### src/rtl/arb_pkg.sv
`default_nettype none
// ============================================================================
// Module      : arb_pkg
// Description : Shared types for the arbitrating multiplexer family.
// Revision    : 1.0 - initial release
// ============================================================================
package arb_pkg;

  // Arbitration policy selector
  typedef enum logic {
    ARB_FIXED = 1'b0,  // lowest requesting index always wins
    ARB_RR    = 1'b1   // rotating priority starting after the last winner
  } arb_mode_e;

  // Width of a channel index; a single channel still gets a 1-bit index
  function automatic int ch_width(input int n);
    return (n > 1) ? $clog2(n) : 1;
  endfunction

endpackage
`default_nettype wire

### src/rtl/rr_arbiter.sv
`default_nettype none
// ============================================================================
// Module      : rr_arbiter
// Description : Combinational grant selection over NUM_CH requests with a
//               registered round-robin pointer. In fixed mode the search
//               always starts at index 0 and the pointer is ignored.
// Revision    : 1.0 - initial release
// ============================================================================
module rr_arbiter
  import arb_pkg::*;
#(
  parameter int        NUM_CH = 4,
  parameter arb_mode_e MODE   = ARB_RR,
  parameter int        CH_W   = ch_width(NUM_CH)
) (
  input  logic              clk_i,
  input  logic              reset_i,
  input  logic [NUM_CH-1:0] req,
  input  logic              advance,
  output logic [NUM_CH-1:0] grant,
  output logic [CH_W-1:0]   grant_idx
);

  logic [CH_W-1:0] ptr_q;
  logic [CH_W-1:0] start;
  logic            found;
  int              idx;

  // Search the requests from the start index, wrapping once around
  always_comb begin
    grant     = '0;
    grant_idx = '0;
    found     = 1'b0;
    idx       = 0;
    start     = (MODE == ARB_RR) ? ptr_q : '0;
    for (int i = 0; i < NUM_CH; i++) begin
      idx = int'(start) + i;
      if (idx >= NUM_CH) begin
        idx = idx - NUM_CH;
      end
      if (!found && req[idx]) begin
        found      = 1'b1;
        grant[idx] = 1'b1;
        grant_idx  = CH_W'(idx);
      end
    end
  end

  // Pointer moves to the channel after the winner, only when a beat loads
  always_ff @(posedge clk_i) begin
    if (reset_i) begin
      ptr_q <= '0;
    end else if (advance) begin
      ptr_q <= (grant_idx == CH_W'(NUM_CH - 1)) ? '0 : grant_idx + CH_W'(1);
    end
  end

endmodule
`default_nettype wire

### src/rtl/arb_mux_rr.sv
`default_nettype none
// ============================================================================
// Module      : arb_mux_rr
// Description : N-channel arbitrating multiplexer with valid/ready handshakes
//               and a single registered output stage. A new beat may load in
//               the same cycle the held beat drains, giving full throughput.
// Revision    : 1.0 - initial release
// ============================================================================
module arb_mux_rr
  import arb_pkg::*;
#(
  parameter int        NUM_CH = 4,
  parameter int        DATA_W = 8,
  parameter arb_mode_e MODE   = ARB_RR,
  parameter int        CH_W   = (NUM_CH > 1 ? $clog2(NUM_CH) : 1)
) (
  input  logic                     clk_i,
  input  logic                     reset_i,
  input  logic [NUM_CH-1:0]        in_valid_i,
  input  logic [NUM_CH*DATA_W-1:0] in_data_i,
  output logic [NUM_CH-1:0]        in_ready_o,
  output logic                     out_valid_o,
  output logic [DATA_W-1:0]        out_data_o,
  output logic [CH_W-1:0]          out_ch_o,
  input  logic                     out_ready_i
);

  logic              load;
  logic [NUM_CH-1:0] grant;
  logic [CH_W-1:0]   grant_idx;
  logic [DATA_W-1:0] sel_data;

  // Load when someone requests and the output slot is empty or draining;
  // reset blocks acceptance so no beat is lost while the register clears
  always_comb begin
    load       = (|in_valid_i) && (!out_valid_o || out_ready_i) && !reset_i;
    in_ready_o = load ? grant : '0;
  end

  rr_arbiter #(
    .NUM_CH (NUM_CH),
    .MODE   (MODE),
    .CH_W   (CH_W)
  ) u_arb (
    .clk_i     (clk_i),
    .reset_i   (reset_i),
    .req       (in_valid_i),
    .advance   (load),
    .grant     (grant),
    .grant_idx (grant_idx)
  );

  // AND-OR payload mux driven by the one-hot grant
  always_comb begin
    sel_data = '0;
    for (int k = 0; k < NUM_CH; k++) begin
      if (grant[k]) begin
        sel_data = sel_data | in_data_i[k*DATA_W +: DATA_W];
      end
    end
  end

  // Output register: load replaces, drain without load empties, else hold
  always_ff @(posedge clk_i) begin
    if (reset_i) begin
      out_valid_o <= 1'b0;
      out_data_o  <= '0;
      out_ch_o    <= '0;
    end else if (load) begin
      out_valid_o <= 1'b1;
      out_data_o  <= sel_data;
      out_ch_o    <= grant_idx;
    end else if (out_ready_i) begin
      out_valid_o <= 1'b0;
    end
  end

endmodule
`default_nettype wire

### config.mk
export PLATFORM = ihp-sg13g2
export DESIGN_NAME = arb_mux_rr
export DESIGN_NICKNAME = d
export VERILOG_FILES = /design/src/rtl/arb_pkg.sv /design/src/rtl/rr_arbiter.sv /design/src/rtl/arb_mux_rr.sv
export SDC_FILE = /design/constraint.sdc
export NUM_CORES = 1
export LEC_CHECK = 0
export BUFFER_PORTS_ARGS = -buffer_cell sg13g2_buf_2
export CELL_PAD_IN_SITES_DETAIL_PLACEMENT = 1
export CELL_PAD_IN_SITES_GLOBAL_PLACEMENT = 2
export CORE_MARGIN = 25
export CORE_UTILIZATION = 29
export CTS_CLUSTER_SIZE = 4
export DETAILED_ROUTE_END_ITERATION = 16
export PLACE_DENSITY = 0.93
export SLEW_MARGIN = 20
export SYNTH_ARGS = -nofsm -noshare
export SYNTH_HDL_FRONTEND = slang
export SYNTH_SLANG_ARGS = --single-unit
### constraint.sdc
create_clock -name clk_i -period 2.9 [get_ports clk_i]
set_input_delay 0.145 -clock clk_i [delete_from_list [all_inputs] [get_ports clk_i]]
set_output_delay 0.145 -clock clk_i [all_outputs]
set_load 0.03 [all_outputs]
Yosys cells after proc, flatten, opt, wreduce, memory -nomap -nowiden
Index checks and enable logic that the tools add are counted.
- register bits after elaboration: 13
- bits of input ports: 39
- output and inout bits: 15
- logic and storage cells: 91
- add/subtract/negate cells: 8
- $lt $le $gt $ge: 12
- equal/unequal tests: 1
- muxes and demuxes: 43
- bitwise logic cells: 6
- reduce and logical (&&, ||, !) cells: 17
- operator list (operator ; number):
    $ge 32x1->1 const B ; 4
    $lt 32x4->1 const B ; 4
    $mux 32 ; 4
    $ge 32x4->1 const B ; 3
    $sub 32x4->32 const B ; 3
    $mux 8 ; 4
    $or 8x8->8 ; 3
    $mux 4 ; 5
    $mux 1 ; 17
    $or 4x4->4 ; 3
    $mux 2 ; 5
    $logic_and 1x1->1 ; 9
    $bmux 1 s2 ; 4
    $demux 1 s2 ; 4
    $add 2x2->3 const B ; 2
    $logic_not 1->1 ; 5
    $reduce_or 4->1 ; 1
    $sub 2x3->4 const B ; 1
    $add 2x1->3 const B ; 1
    $ge 2x3->1 const B ; 1
    $add 2x1->2 const B ; 1
    $eq 2x2->1 const B ; 1
    $reduce_bool 2->1 ; 1
    $logic_or 1x1->1 ; 1

Depth between registers and ports, before layout
Gate-level depths: netlist of run 1.
- depth after elaboration: 22
- mapped depth: 6
- depth with buffers taken out: 5

By module
From an unflattened synthesis of run 1, not the netlist that was laid out.
- cell total of the unflattened synthesis: 118
- area total of the unflattened synthesis: 1855.5 um^2
- by module, submodules not included (module ; instances ; cells an instance ; area an instance (um^2) ; seq. area each (um^2)):
    arb_mux_rr ; 1 ; 77 ; 1401.9 ; 538.9
    rr_arbiter ; 1 ; 41 ; 453.6 ; 98.0

Least setup slack after synthesis of run 1
No wires, ideal clock.
- path kind: reg2out
- from: register out_valid_o
- to: output in_ready_o[3]
- arrival time: 1.034 ns
- data required time: 2.755 ns
- path slack: 1.721 ns
- cell stages (with the launch flop): 7
- cell sequence: dfrbpq_1 > nor2b_1 > or3_1 > buf_2 > a21oi_1 > nand2_1 > nor3_1
- cells in the longest elaborated chain, start to end: 5
- ends and longest elaborated chain (what ; line ; text):
    start: declaration ; arb_mux_rr.sv:22 ; output logic out_valid_o,
    start signal: assignment ; arb_mux_rr.sv:66 ; out_valid_o <= 1'b0;
    start signal: assignment ; arb_mux_rr.sv:70 ; out_valid_o <= 1'b1;
    start signal: assignment ; arb_mux_rr.sv:74 ; out_valid_o <= 1'b0;
    $logic_not 1->1 ; arb_mux_rr.sv:36 ; load = (|in_valid_i) && (!out_valid_o || out_ready_i) && !reset_i;
    $logic_or 1x1->1 ; arb_mux_rr.sv:36 ;
    $logic_and 1x1->1 (2 in a row) ; arb_mux_rr.sv:36 ;
    $mux 4 ; arb_mux_rr.sv:37 ; in_ready_o = load ? grant : '0;
    end: declaration ; arb_mux_rr.sv:21 ; output logic [NUM_CH-1:0] in_ready_o,
Every way passes these cells.

Final worst setup path of run 1
- from: register u_arb.ptr_q[1]
- to: register out_data_o[5]
- cells in the longest elaborated chain, start to end: 22
- ends and longest elaborated chain (what ; line ; text):
    start: declaration ; rr_arbiter.sv:24 ; logic [CH_W-1:0] ptr_q;
    start signal: assignment ; rr_arbiter.sv:54 ; ptr_q <= (grant_idx == CH_W'(NUM_CH - 1)) ? '0 : grant_idx + CH_W'(1);
    branches (longest 14 deep; another with $sub 32x4->32) ; -- ;
    $mux 4 (*) ; rr_arbiter.sv:41 ; if (!found && req[idx]) begin
    $mux 8 ; arb_mux_rr.sv:57 ; if (grant[k]) begin
    $or 8x8->8 ; arb_mux_rr.sv:58 ; sel_data = sel_data | in_data_i[k*DATA_W +: DATA_W];
    $mux 8 ; arb_mux_rr.sv:57 ;
    $or 8x8->8 ; arb_mux_rr.sv:58 ;
    $mux 8 ; arb_mux_rr.sv:57 ;
    $or 8x8->8 ; arb_mux_rr.sv:58 ;
    $mux 8 (*) ; arb_mux_rr.sv:57 ;
    end signal: assignment ; arb_mux_rr.sv:71 ; out_data_o <= sel_data;
    end: declaration ; arb_mux_rr.sv:23 ; output logic [DATA_W-1:0] out_data_o,
Mark *: on every way between the ends. The select of a mux whose other input is x is not followed.
A chain may end at the register's enable or synchronous reset.

==> results of run 1 <==
[routing by layer]
metal / vias to the layer above / share of wire, % / GRT usage, %
Metal5: - / 0 / 0
Metal4: 0 / 1.1 / 0
Metal3: 13 / 48 / 7.89
Metal2: 506 / 51 / 11.6
Metal1: 560 / - / -
[synth_stat cells, types with 3 or more instances]
master | n | area share (%)
sg13g2_nor3_1 | 5 | 2.7
sg13g2_and4_1 | 8 | 7.0
sg13g2_a22oi_1 | 9 | 5.9
sg13g2_a21oi_1 | 13 | 7.1
sg13g2_dfrbpq_1 | 13 | 38
sg13g2_nand2_1 | 4 | 1.7
sg13g2_nor2_1 | 4 | 1.7
sg13g2_a221oi_1 | 12 | 10
sg13g2_nor2b_1 | 6 | 3.3
sg13g2_inv_1 | 6 | 2.0
sg13g2_nand2b_1 | 10 | 5.4
sg13g2_o21ai_1 | 5 | 2.7
sg13g2_buf_1 | 3 | 1.3
sg13g2_buf_2 | 4 | 2.2
[logic make-up after synthesis]
kind of cell           after synthesis  synth area share [%]
DFF                                 13                  38.2
other                                1                 0.435
buffers and inverters               14                  8.15
and+or+nand+nor                     45                  27.2
AOI/OAI and AO/OA                   39                  26.1
[metrics by stage]
step / util [%] / setup WS (ps) / power, mW / cell area (µm²) / hold WS (ps)
after floorplan: - / 1720 / 0.351 / 1760 / 282
after global placement: 40.5 / 1580 / 0.395 / 2190 / 294
after detailed placement: 40.5 / 1540 / 0.399 / 2190 / 296
after CTS: 41.4 / 1570 / 0.481 / 2240 / 130
after global routing: 41.4 / 1440 / 0.499 / 2240 / 134
final: 41.4 / 1590 / 0.476 / 2240 / 138
[critical path, cell delays in order, from the launching register on]
cell and delay [ps]:
sg13g2_dfrbpq_1 220, sg13g2_buf_1 170, sg13g2_nor2b_1 60, sg13g2_o21ai_1 330, sg13g2_and4_1 250, sg13g2_a221oi_1 50
sg13g2_a22oi_1 110
[path summary, 6_finish.rpt]
check / start / end / slack [ps] / cells past startpoint
worst max-delay path: u_arb.ptr_q[1]$_SDFFE_PP0P_ / out_data_o[5]$_SDFFE_PP0P_ / 1590 / 6
worst min-delay path: reset_i / out_ch_o[1]$_SDFFE_PP0P_ / 140 / 2
worst max register to register: u_arb.ptr_q[1]$_SDFFE_PP0P_ / out_data_o[5]$_SDFFE_PP0P_ / 1590 / 6
worst min register to register: out_ch_o[0]$_SDFFE_PP0P_ / out_ch_o[0]$_SDFFE_PP0P_ / 310 / 2
[sequential cells by signal, summed over array words and instances (netlist names)]
| signal | cells |
|---|---|
| out_valid_o | 1 |
| u_arb.ptr_q | 2 |
| out_ch_o | 2 |
| out_data_o | 8 |
[final cells by class]
| type | count | area, µm² |
|---|---|---|
| fillers | 430 | 3170 |
| clock inverters | 1 | 5.44 |
| flip-flops and latches | 13 | 637 |
| tie cells | 13 | 94.3 |
| inverters | 6 | 32.7 |
| multi-input cells | 84 | 889 |
| clock buffers | 3 | 43.5 |
| repair buffers | 61 | 539 |
[power groups by stage]
stage / Sequential (mW) / Clock, mW / Combinational (mW)
floorplan: 0.291 / 0 / 0.0599
global placement: 0.274 / 0 / 0.121
detailed placement: 0.275 / 0 / 0.124
CTS: 0.272 / 0.0844 / 0.125
global route: 0.273 / 0.0907 / 0.136
finish: 0.272 / 0.0808 / 0.124
==> impl_metrics.env, run 1 <==
export IMPL_number_of_antenna_violations_at_the_first_check_in_global_routing=0
export IMPL_drc_errors=0
export IMPL_tritoncts="built"
export IMPL_clock_tree_root_cell="sg13g2_buf_4"
export IMPL_grt_first_pass_wirelength_um=8290
export IMPL_worstMarginPinSlew_ps=395
export IMPL_worst_setup_hold_path_clk_slew_ps=50
export IMPL_power_static_leakage_nw=186
export IMPL_design_die_area_um2=15800
export IMPL_overflow=0
export IMPL_setup_failing_eps_final=0
export IMPL_route_vias_total=1079
export IMPL_fraction_of_final_layout_cells_with_drive_strength_greater_than_1_pct=32.0
export IMPL_synth_cell_area_um2=1670
export IMPL_number_of_global_route_vias_before_repair=1184
export IMPL_intPower_uw=353
export IMPL_min_period_ps=1310
export IMPL_detail_route_wl_per_cell_um=31.1
export IMPL_dp_hpwl_um=4790
export IMPL_f_max_mhz=762
export IMPL_placed_cells_incl_taps=177
export IMPL_cts_post_setup_buffers_inserted=0
export IMPL_sw_share_pct=25.8
export IMPL_post_cts_resized_instances=0
export IMPL_synth_warning_count=1
export IMPL_numClockSinks=13
export IMPL_floorplan_die_width_um=126
export IMPL_finalHoldViolCount=0
export IMPL_gr_usage_all_layers_pct=4.76
export IMPL_hold_path_class="input port to flip-flop"
export IMPL_path_class="flip-flop to flip-flop"
export IMPL_ant_nets=0
export IMPL_tns_ps=0
export IMPL_dieHeight_um=126
export IMPL_firstDrtPassIters=4
export IMPL_max_slew_margin_pct=84.3
export IMPL_ctsHoldBuffers=0
export IMPL_wl_metal4_um=60
export IMPL_initialDrtViolationCount=83
export IMPL_vias_per_cell=5.96
export IMPL_syn_mean_instance_area_um2=14.9
export IMPL_layout_cells_most_common_list="sg13g2_buf_2 (53), sg13g2_a21oi_1 (13), sg13g2_dfrbpq_1 (13), sg13g2_tiehi (13), sg13g2_a221oi_1 (12)"
export IMPL_run_status="finished clean"
export IMPL_grt_setup_unrepaired="no"
export IMPL_core_um2=5410
export IMPL_yosys_most_used_dff="sg13g2_dfrbpq_1"
export IMPL_cp_end_kind="flip-flop"
export IMPL_synth_cells=112
export IMPL_power_per_cell_area_nw_per_um2=213
export IMPL_net_switching_power_uw=123
export IMPL_rows=19
export IMPL_fin_nets=221
export IMPL_grt_max_degree=9
export IMPL_timing_final_crit_share_pct=45.3
export IMPL_slew_violations=0
export IMPL_area_growth_pct=34.2
export IMPL_yosys_register_bits=13
export IMPL_wl_um=5640
export IMPL_worst_setup_path_start_kind="flip-flop"
export IMPL_cts_made_buffers=3
export IMPL_worst_endpoint_arrival_ps=1360
export IMPL_combinationalPowerShare_pct=26.0
export IMPL_layout_commonest_cell="sg13g2_buf_2"
export IMPL_clkLatencyLatePin_ps=180
export IMPL_floorplan_tapcells=0
export IMPL_detail_route_wirelength_metal2_um=2900
export IMPL_cp_required_ps=2940
export IMPL_clk_path_buf_depth=2
export IMPL_fin_cells=181
export IMPL_ir_worst_vdd_mv=2.16
export IMPL_number_of_antenna_cells_inserted=0
export IMPL_max_cap_violations=0
export IMPL_cp_max_fo=8
export IMPL_gpl_final_weighted_congestion=0.590
export IMPL_drv_fanout=0
export IMPL_p_seq_share_pct=57.0
export IMPL_yosysUniqueCellTypes=22
export IMPL_starting_utilization_of_the_core_area_pct=30.8
export IMPL_buffer_ports_inserted=53
export IMPL_htree_num_levels=1
export IMPL_clock_skew_ps=6.13
export IMPL_synth_seq_area_share_pct=38.2
export IMPL_power_share_clock_pct=17.0
export IMPL_boundary_pins=54
export IMPL_dr_wl_metal3_um=2680
(Power assumes the default switching activity.)
==> inputs of run 2 (changes only) <==
- ABC_AREA: default -> 1
- CORE_UTILIZATION: 29 -> 25
- PLACE_DENSITY: 0.93 -> 0.86
- clock period: 2.9 -> 1.2 ns (I/O delays scaled with it)
==> impl_metrics.env, run 2 <==
export IMPL_number_of_global_route_vias_before_repair=1685
export IMPL_area_growth_pct=59.7
export IMPL_worst_endpoint_arrival_ps=1430
export IMPL_ys_top_cells_by_count="sg13g2_nand2_1 (62), sg13g2_nand3_1 (27), sg13g2_nor2_1 (23)"
export IMPL_syn_mean_instance_area_um2=11.1
export IMPL_synth_cell_area_um2=2130
export IMPL_floorplan_die_width_um=142
export IMPL_dieHeight_um=142
export IMPL_leading_cell_type_by_number_of_instances_after_synthesis="sg13g2_nand2_1"
export IMPL_tritoncts="built"
export IMPL_starting_utilization_of_the_core_area_pct=25.6
export IMPL_fin_nets=357
export IMPL_timing_final_crit_share_pct=124
export IMPL_yosysUniqueCellTypes=22
export IMPL_end_of_flow_core_utilization_pct=40.9
export IMPL_yosys_register_bits=13
export IMPL_synth_largest_area_cell="sg13g2_dfrbpq_1"
export IMPL_numClockSinks=13
export IMPL_synth_warning_count=1
export IMPL_ctsHoldBuffers=0
export IMPL_layout_cells_most_common_list="sg13g2_buf_2 (55), sg13g2_buf_1 (51), sg13g2_nand2_1 (46), sg13g2_nand3_1 (27), sg13g2_nand2_2 (20)"
export IMPL_critical_path_reg2reg_startpoint="u_arb.ptr_q[0]$_SDFFE_PP0P_"
export IMPL_grt_setup_unrepaired="yes"
export IMPL_fillers=689
export IMPL_combinationalPowerShare_pct=58.1
export IMPL_netlist_area_leader_share_pct=29.9
export IMPL_timing_final_ws_setup_ps=-287
export IMPL_cts_made_buffers=3
export IMPL_power_per_cell_area_nw_per_um2=650
export IMPL_max_flop_register="out_data_o"
export IMPL_design_die_area_um2=20300
export IMPL_placement_cell_area_um2=3060
export IMPL_ys_top_cells_by_area="sg13g2_dfrbpq_1 (30%), sg13g2_nand2_1 (21%), sg13g2_nand3_1 (11%)"
export IMPL_ir_worst_vdd_mv=6.93
export IMPL_fraction_of_final_layout_cells_with_drive_strength_greater_than_1_pct=35.6
export IMPL_route_vias_total=1526
export IMPL_firstDrtPassIters=4
export IMPL_synth_seq_area_share_pct=29.9
export IMPL_dp_slack_ps=-228
export IMPL_worst_setup_path_start_kind="flip-flop"
export IMPL_timing_hold_worst_path_depth=4
export IMPL_largest_reg_flops=8
export IMPL_hold_path_class="input port to flip-flop"
export IMPL_worstMarginPinSlew_ps=419
export IMPL_rr_endpoint="out_data_o[3]$_SDFFE_PP0P_"
export IMPL_drc_errors=0
export IMPL_min_period_ps=1490
export IMPL_area_occupied_by_registers_um2=640
export IMPL_number_of_antenna_violations_at_the_first_check_in_global_routing=0
export IMPL_failed_checks="setup timing"
export IMPL_grt_first_pass_wirelength_um=10900
export IMPL_clkLatencyLatePin_ps=180
export IMPL_rows=24
export IMPL_gpl_final_weighted_congestion=0.574
export IMPL_final_design_area_no_fill_um2=3400
export IMPL_power_static_leakage_nw=288
export IMPL_dp_hpwl_um=6000
export IMPL_boundary_pins=54
export IMPL_clock_tree_root_cell="sg13g2_buf_4"
export IMPL_clock_skew_ps=1.12
export IMPL_cp_required_ps=1140
export IMPL_placed_cells_incl_taps=298
export IMPL_tns_ps=-3400
export IMPL_max_slew_margin_pct=83.3
export IMPL_floorplan_tapcells=0
export IMPL_timing_hold_worst_start="out_ready_i"
export IMPL_finalHoldViolCount=0
export IMPL_number_of_antenna_cells_inserted=0
export IMPL_initialDrtViolationCount=74
export IMPL_holdPathEnd="out_valid_o$_SDFFE_PP0P_"
export IMPL_gr_usage_all_layers_pct=4.84
export IMPL_p_seq_share_pct=33.2
export IMPL_multi_input_area_um2=1450
export IMPL_worst_r2r_path_depth=15
export IMPL_setup_failing_eps_final=16
export IMPL_slew_violations=0
export IMPL_sw_share_pct=37.0
export IMPL_fin_cells=317
export IMPL_layout_commonest_cell="sg13g2_buf_2"
export IMPL_clk_path_buf_depth=2
export IMPL_synth_cells=192
export IMPL_wl_um=7210
export IMPL_f_max_mhz=673
export IMPL_worst_setup_hold_path_clk_slew_ps=50
export IMPL_grt_max_degree=9
export IMPL_net_switching_power_uw=819
export IMPL_ant_nets=0
export IMPL_buffer_ports_inserted=53
export IMPL_overflow=0
export IMPL_htree_num_levels=1
export IMPL_reg_top3="out_data_o: 8 flops, out_ch_o: 2 flops, u_arb.ptr_q: 2 flops"
export IMPL_intPower_mw=1.39
export IMPL_yosys_most_used_dff="sg13g2_dfrbpq_1"
export IMPL_run_status="finished, violations left"
export IMPL_detail_route_wl_per_cell_um=22.7
export IMPL_max_cap_violations=0
export IMPL_regToRegSetupSlack_ps=-260
export IMPL_power_share_clock_pct=8.7
export IMPL_core_um2=8320
export IMPL_drv_fanout=0
export IMPL_cp_end_kind="output port"
export IMPL_cp_max_fo=8
export IMPL_path_class="flip-flop to output port"
export IMPL_vias_per_cell=4.81
## run 2: cell count changes after synthesis, sizes merged, moves of 8 or more
cell,before,now
nand2,4,66
nand3,0,27
nor2,6,27
a221oi,12,0
a22oi,9,0
a21o,0,8
and4,8,0
inv,6,14
nand2b,10,2
## run 2: worst max-delay path by stage
stage	from	end	slack [ps]	depth (start not counted)
2_1_floorplan	u_arb.ptr_q[1]$_SDFFE_PP0P_	u_arb.ptr_q[1]$_SDFFE_PP0P_	-30	13
5_1_grt	u_arb.ptr_q[0]$_SDFFE_PP0P_	in_ready_o[0]	-420	11
3_3_place_gp	u_arb.ptr_q[0]$_SDFFE_PP0P_	out_data_o[3]$_SDFFE_PP0P_	-200	14
3_5_place_dp	u_arb.ptr_q[1]$_SDFFE_PP0P_	out_data_o[3]$_SDFFE_PP0P_	-230	14
4_1_cts	u_arb.ptr_q[0]$_SDFFE_PP0P_	in_ready_o[3]	-270	12
6_report	u_arb.ptr_q[0]$_SDFFE_PP0P_	in_ready_o[0]	-290	13
## run 2: kinds of logic after synthesis
kind of cell | count (synthesis) | synth area share, %
XOR/XNOR | 1 | 0.681
buffers and inverters | 21 | 7.33
other | 1 | 0.341
AND/OR/NAND/NOR | 138 | 52.7
AO/OA/AOI/OAI | 18 | 9.03
flip-flops | 13 | 29.9
## run 2: area by class of cell
type	instances	area share [%]
clock buffers	3	1.28
clock inverters	1	0.160
inverters	14	2.51
multi-input cells	157	42.5
flip-flops and latches	13	18.8
tie cells	13	2.77
repair buffers	116	31.9
## run 2: routing by layer
metal,share of wire (%),global-route usage (%),wire [µm],vias to the layer above
Metal1,-,-,-,854
Metal4,0.80,0,58,0
Metal3,46,8.14,3330,14
Metal2,53,11.6,3820,658
Metal5,0,0,0,-
## run 2: power by group through the flow
stage                     logic (mW)  clock network [mW]  registers (mW)
after floorplan                0.554                   0           0.802
after global placement          1.07                   0           0.738
after detailed placement        1.09                   0           0.739
after CTS                       1.25               0.198           0.735
after global routing            1.41               0.217           0.744
final                           1.29               0.192           0.735
## run 2: through the flow
| step | hold WS (ps) | power [mW] |
|---|---|---|
| detailed placement | 282 | 1.83 |
| finish | 93.9 | 2.21 |
| global route | 103 | 2.38 |
| floorplan | 113 | 1.36 |
| global placement | 274 | 1.81 |
| CTS | 92.9 | 2.19 |
## run 2: critical path, cell delays in order (launching register included)
cell             delay (ps)
sg13g2_dfrbpq_2         240
sg13g2_buf_8            100
sg13g2_nand2_2           30
sg13g2_nand2_2           70
sg13g2_nand2_2           50
sg13g2_nand2_2           70
sg13g2_buf_1             80
sg13g2_nand2_2           50
sg13g2_nor2_2            30
sg13g2_nor2b_1           60
sg13g2_nand3_1          150
sg13g2_buf_8            130
sg13g2_and2_1            90
sg13g2_buf_8             90
## run 2: timing repair
item,CTS,global route
cloned,0,0
pin swaps,18,11
setup endpoints to repair,16,16
setup buffers,13,3
gates resized for setup,35,10
==> inputs of run 3 (changes only) <==
==> constraint.sdc (replaced) <==
create_clock -name clk_i -period 1.2 [get_ports clk_i]
set_input_delay 0.18 -clock clk_i [delete_from_list [all_inputs] [get_ports clk_i]]
set_output_delay 0.18 -clock clk_i [all_outputs]
set_load 0.03 [all_outputs]
==> impl_metrics.env, run 3 (synthesized netlist as in run 2, its figures left out) <==
export IMPL_combinationalPowerShare_pct=56.8
export IMPL_boundary_pins=54
export IMPL_layout_cells_most_common_list="sg13g2_buf_2 (59), sg13g2_nand2_1 (56), sg13g2_buf_1 (43), sg13g2_nand3_1 (27), sg13g2_nor2_1 (21)"
export IMPL_sw_share_pct=37.0
export IMPL_path_class="flip-flop to output port"
export IMPL_worstMarginPinSlew_ps=205
export IMPL_detail_route_wl_per_cell_um=22.9
export IMPL_cp_max_fo=6
export IMPL_multi_input_area_um2=1370
export IMPL_floorplan_die_width_um=142
export IMPL_initialDrtViolationCount=63
export IMPL_cp_required_ps=1020
export IMPL_intPower_mw=1.37
export IMPL_reg_top3="out_data_o: 8 flops, out_ch_o: 2 flops, u_arb.ptr_q: 2 flops"
export IMPL_number_of_antenna_violations_at_the_first_check_in_global_routing=0
export IMPL_post_route_worst_hold_slack_ps=206
export IMPL_grt_first_pass_wirelength_um=10900
export IMPL_critical_path_most_common_cell="sg13g2_nor2_2"
export IMPL_dieHeight_um=142
export IMPL_fillers=695
export IMPL_gr_usage_all_layers_pct=4.81
export IMPL_clkLatencyLatePin_ps=180
export IMPL_power_per_cell_area_nw_per_um2=651
export IMPL_layout_commonest_cell="sg13g2_buf_2"
export IMPL_critPathBufInv=3
export IMPL_grt_setup_unrepaired="yes"
export IMPL_wl_um=7230
export IMPL_max_cap_violations=0
export IMPL_drv_fanout=0
export IMPL_ctsHoldBuffers=0
export IMPL_worst_setup_path_start_kind="flip-flop"
export IMPL_hold_path_class="input port to flip-flop"
export IMPL_fin_nets=356
export IMPL_starting_utilization_of_the_core_area_pct=25.6
export IMPL_largest_reg_flops=8
export IMPL_clk_path_buf_depth=2
export IMPL_overflow=0
export IMPL_grt_max_degree=9
export IMPL_run_status="finished, violations left"
export IMPL_finalHoldViolCount=0
export IMPL_max_flop_register="out_data_o"
export IMPL_ir_worst_vdd_mv=5.52
export IMPL_htree_num_levels=1
export IMPL_worst_endpoint_arrival_ps=1370
export IMPL_fraction_of_final_layout_cells_with_drive_strength_greater_than_1_pct=32.3
export IMPL_ant_nets=0
export IMPL_numClockSinks=13
export IMPL_rows=24
export IMPL_number_of_antenna_cells_inserted=0
export IMPL_timing_final_crit_share_pct=129
export IMPL_worst_setup_hold_path_clk_slew_ps=50
export IMPL_gpl_final_weighted_congestion=0.496
export IMPL_slew_violations=0
export IMPL_dp_hpwl_um=5900
export IMPL_setup_failing_eps_final=16
export IMPL_buffer_ports_inserted=53
export IMPL_power_static_leakage_nw=291
export IMPL_failed_checks="setup timing"
export IMPL_min_period_ps=1550
export IMPL_number_of_global_route_vias_before_repair=1659
export IMPL_area_growth_pct=56.4
export IMPL_cp_slowest_cell="sg13g2_dfrbpq_2"
export IMPL_net_switching_power_uw=803
export IMPL_vias_per_cell=4.90
export IMPL_tritoncts="built"
export IMPL_max_slew_margin_pct=91.8
export IMPL_power_share_clock_pct=9.4
export IMPL_core_um2=8320
export IMPL_crit_path_cell_trace="buf_4, xnor2_1, nand2_1, nand2_2, nor2_2, buf_2, a21oi_1, nor2_2, nor2b_2, buf_8"
export IMPL_cts_made_buffers=3
export IMPL_timing_final_ws_setup_ps=-348
export IMPL_p_seq_share_pct=33.8
export IMPL_timing_critical_path_max_delay_family="simple AND/OR/NAND/NOR gates"
export IMPL_design_die_area_um2=20300
export IMPL_drc_errors=0
export IMPL_clock_tree_root_cell="sg13g2_buf_4"
export IMPL_floorplan_tapcells=0
export IMPL_firstDrtPassIters=4
export IMPL_area_occupied_by_registers_um2=640
export IMPL_dp_slack_ps=-209
export IMPL_cp_end_kind="output port"
export IMPL_route_vias_total=1547
export IMPL_clock_skew_ps=3.93
export IMPL_f_max_mhz=646
export IMPL_critical_path_max_stage_delay_ps=240
run 3: cell count changes in the layout (fill, tap and decap cells not counted), moves of 4 or more:
cell / delta
sg13g2_nand2_2: -10
sg13g2_nor2_1: +7
sg13g2_buf_4: +5
sg13g2_buf_1: -8
sg13g2_buf_2: +4
sg13g2_nand2_1: +10
sg13g2_nor2_2: -7
run 3: timing repair:
item                                    in CTS  in global routing
endpoints found under the setup margin      16                 16
resized for setup                           15                  6
pin swaps                                    6                  4
setup buffers                               10                  8
run 3: worst min-delay path: stages:
cell,delay (ps)
sg13g2_buf_2,50
sg13g2_nor2b_1,40
sg13g2_inv_1,30
sg13g2_a21oi_1,50
run 3: worst paths after layout:
path                                                  start                         end  slack [ps]  cells after the start
worst min-delay path                            out_ready_i    out_valid_o$_SDFFE_PP0P_         210                      4
worst max register to register  u_arb.ptr_q[0]$_SDFFE_PP0P_  out_data_o[2]$_SDFFE_PP0P_        -290                     14
worst min register to register     out_ch_o[1]$_SDFFE_PP0P_    out_ch_o[1]$_SDFFE_PP0P_         320                      2
worst max-delay path            u_arb.ptr_q[0]$_SDFFE_PP0P_               in_ready_o[3]        -350                     10
run 3: power by group through the flow:
stage	Sequential, mW	Clock (mW)	Combinational, mW
after floorplan	0.804	0	0.559
after global placement	0.743	0	1.07
after detailed placement	0.747	0	1.09
after CTS	0.736	0.210	1.18
after global routing	0.741	0.229	1.37
final	0.733	0.203	1.23
run 3: through the flow:
step           TNS, ps  total power [mW]  area [µm²]  utilization, %  std cells
2_1_floorplan     -131              1.36        2240               -        204
3_3_place_gp     -2150              1.81        3060            36.8        295
3_5_place_dp     -2340              1.83        3060            36.8        295
4_1_cts          -3160              2.12        3240            38.9        308
5_1_grt          -6260              2.34        3330            40.1        316
6_report         -4080              2.17        3330            40.1        316
run 3: layout make-up:
type / instances / area share, %
multi-input combinational: 157 / 41.1
timing repair buffer: 115 / 32.7
clock inverter: 1 / 0.163
inverter: 14 / 2.61
sequential: 13 / 19.2
tie: 13 / 2.83
clock buffer: 3 / 1.31
run 3: layer usage:
layer | GRT usage (%) | wire (µm) | share of wire [%]
Metal5 | 0 | 0 | 0
Metal4 | 0.140 | 112 | 1.5
Metal3 | 6.69 | 2750 | 38
Metal2 | 13.2 | 4370 | 60
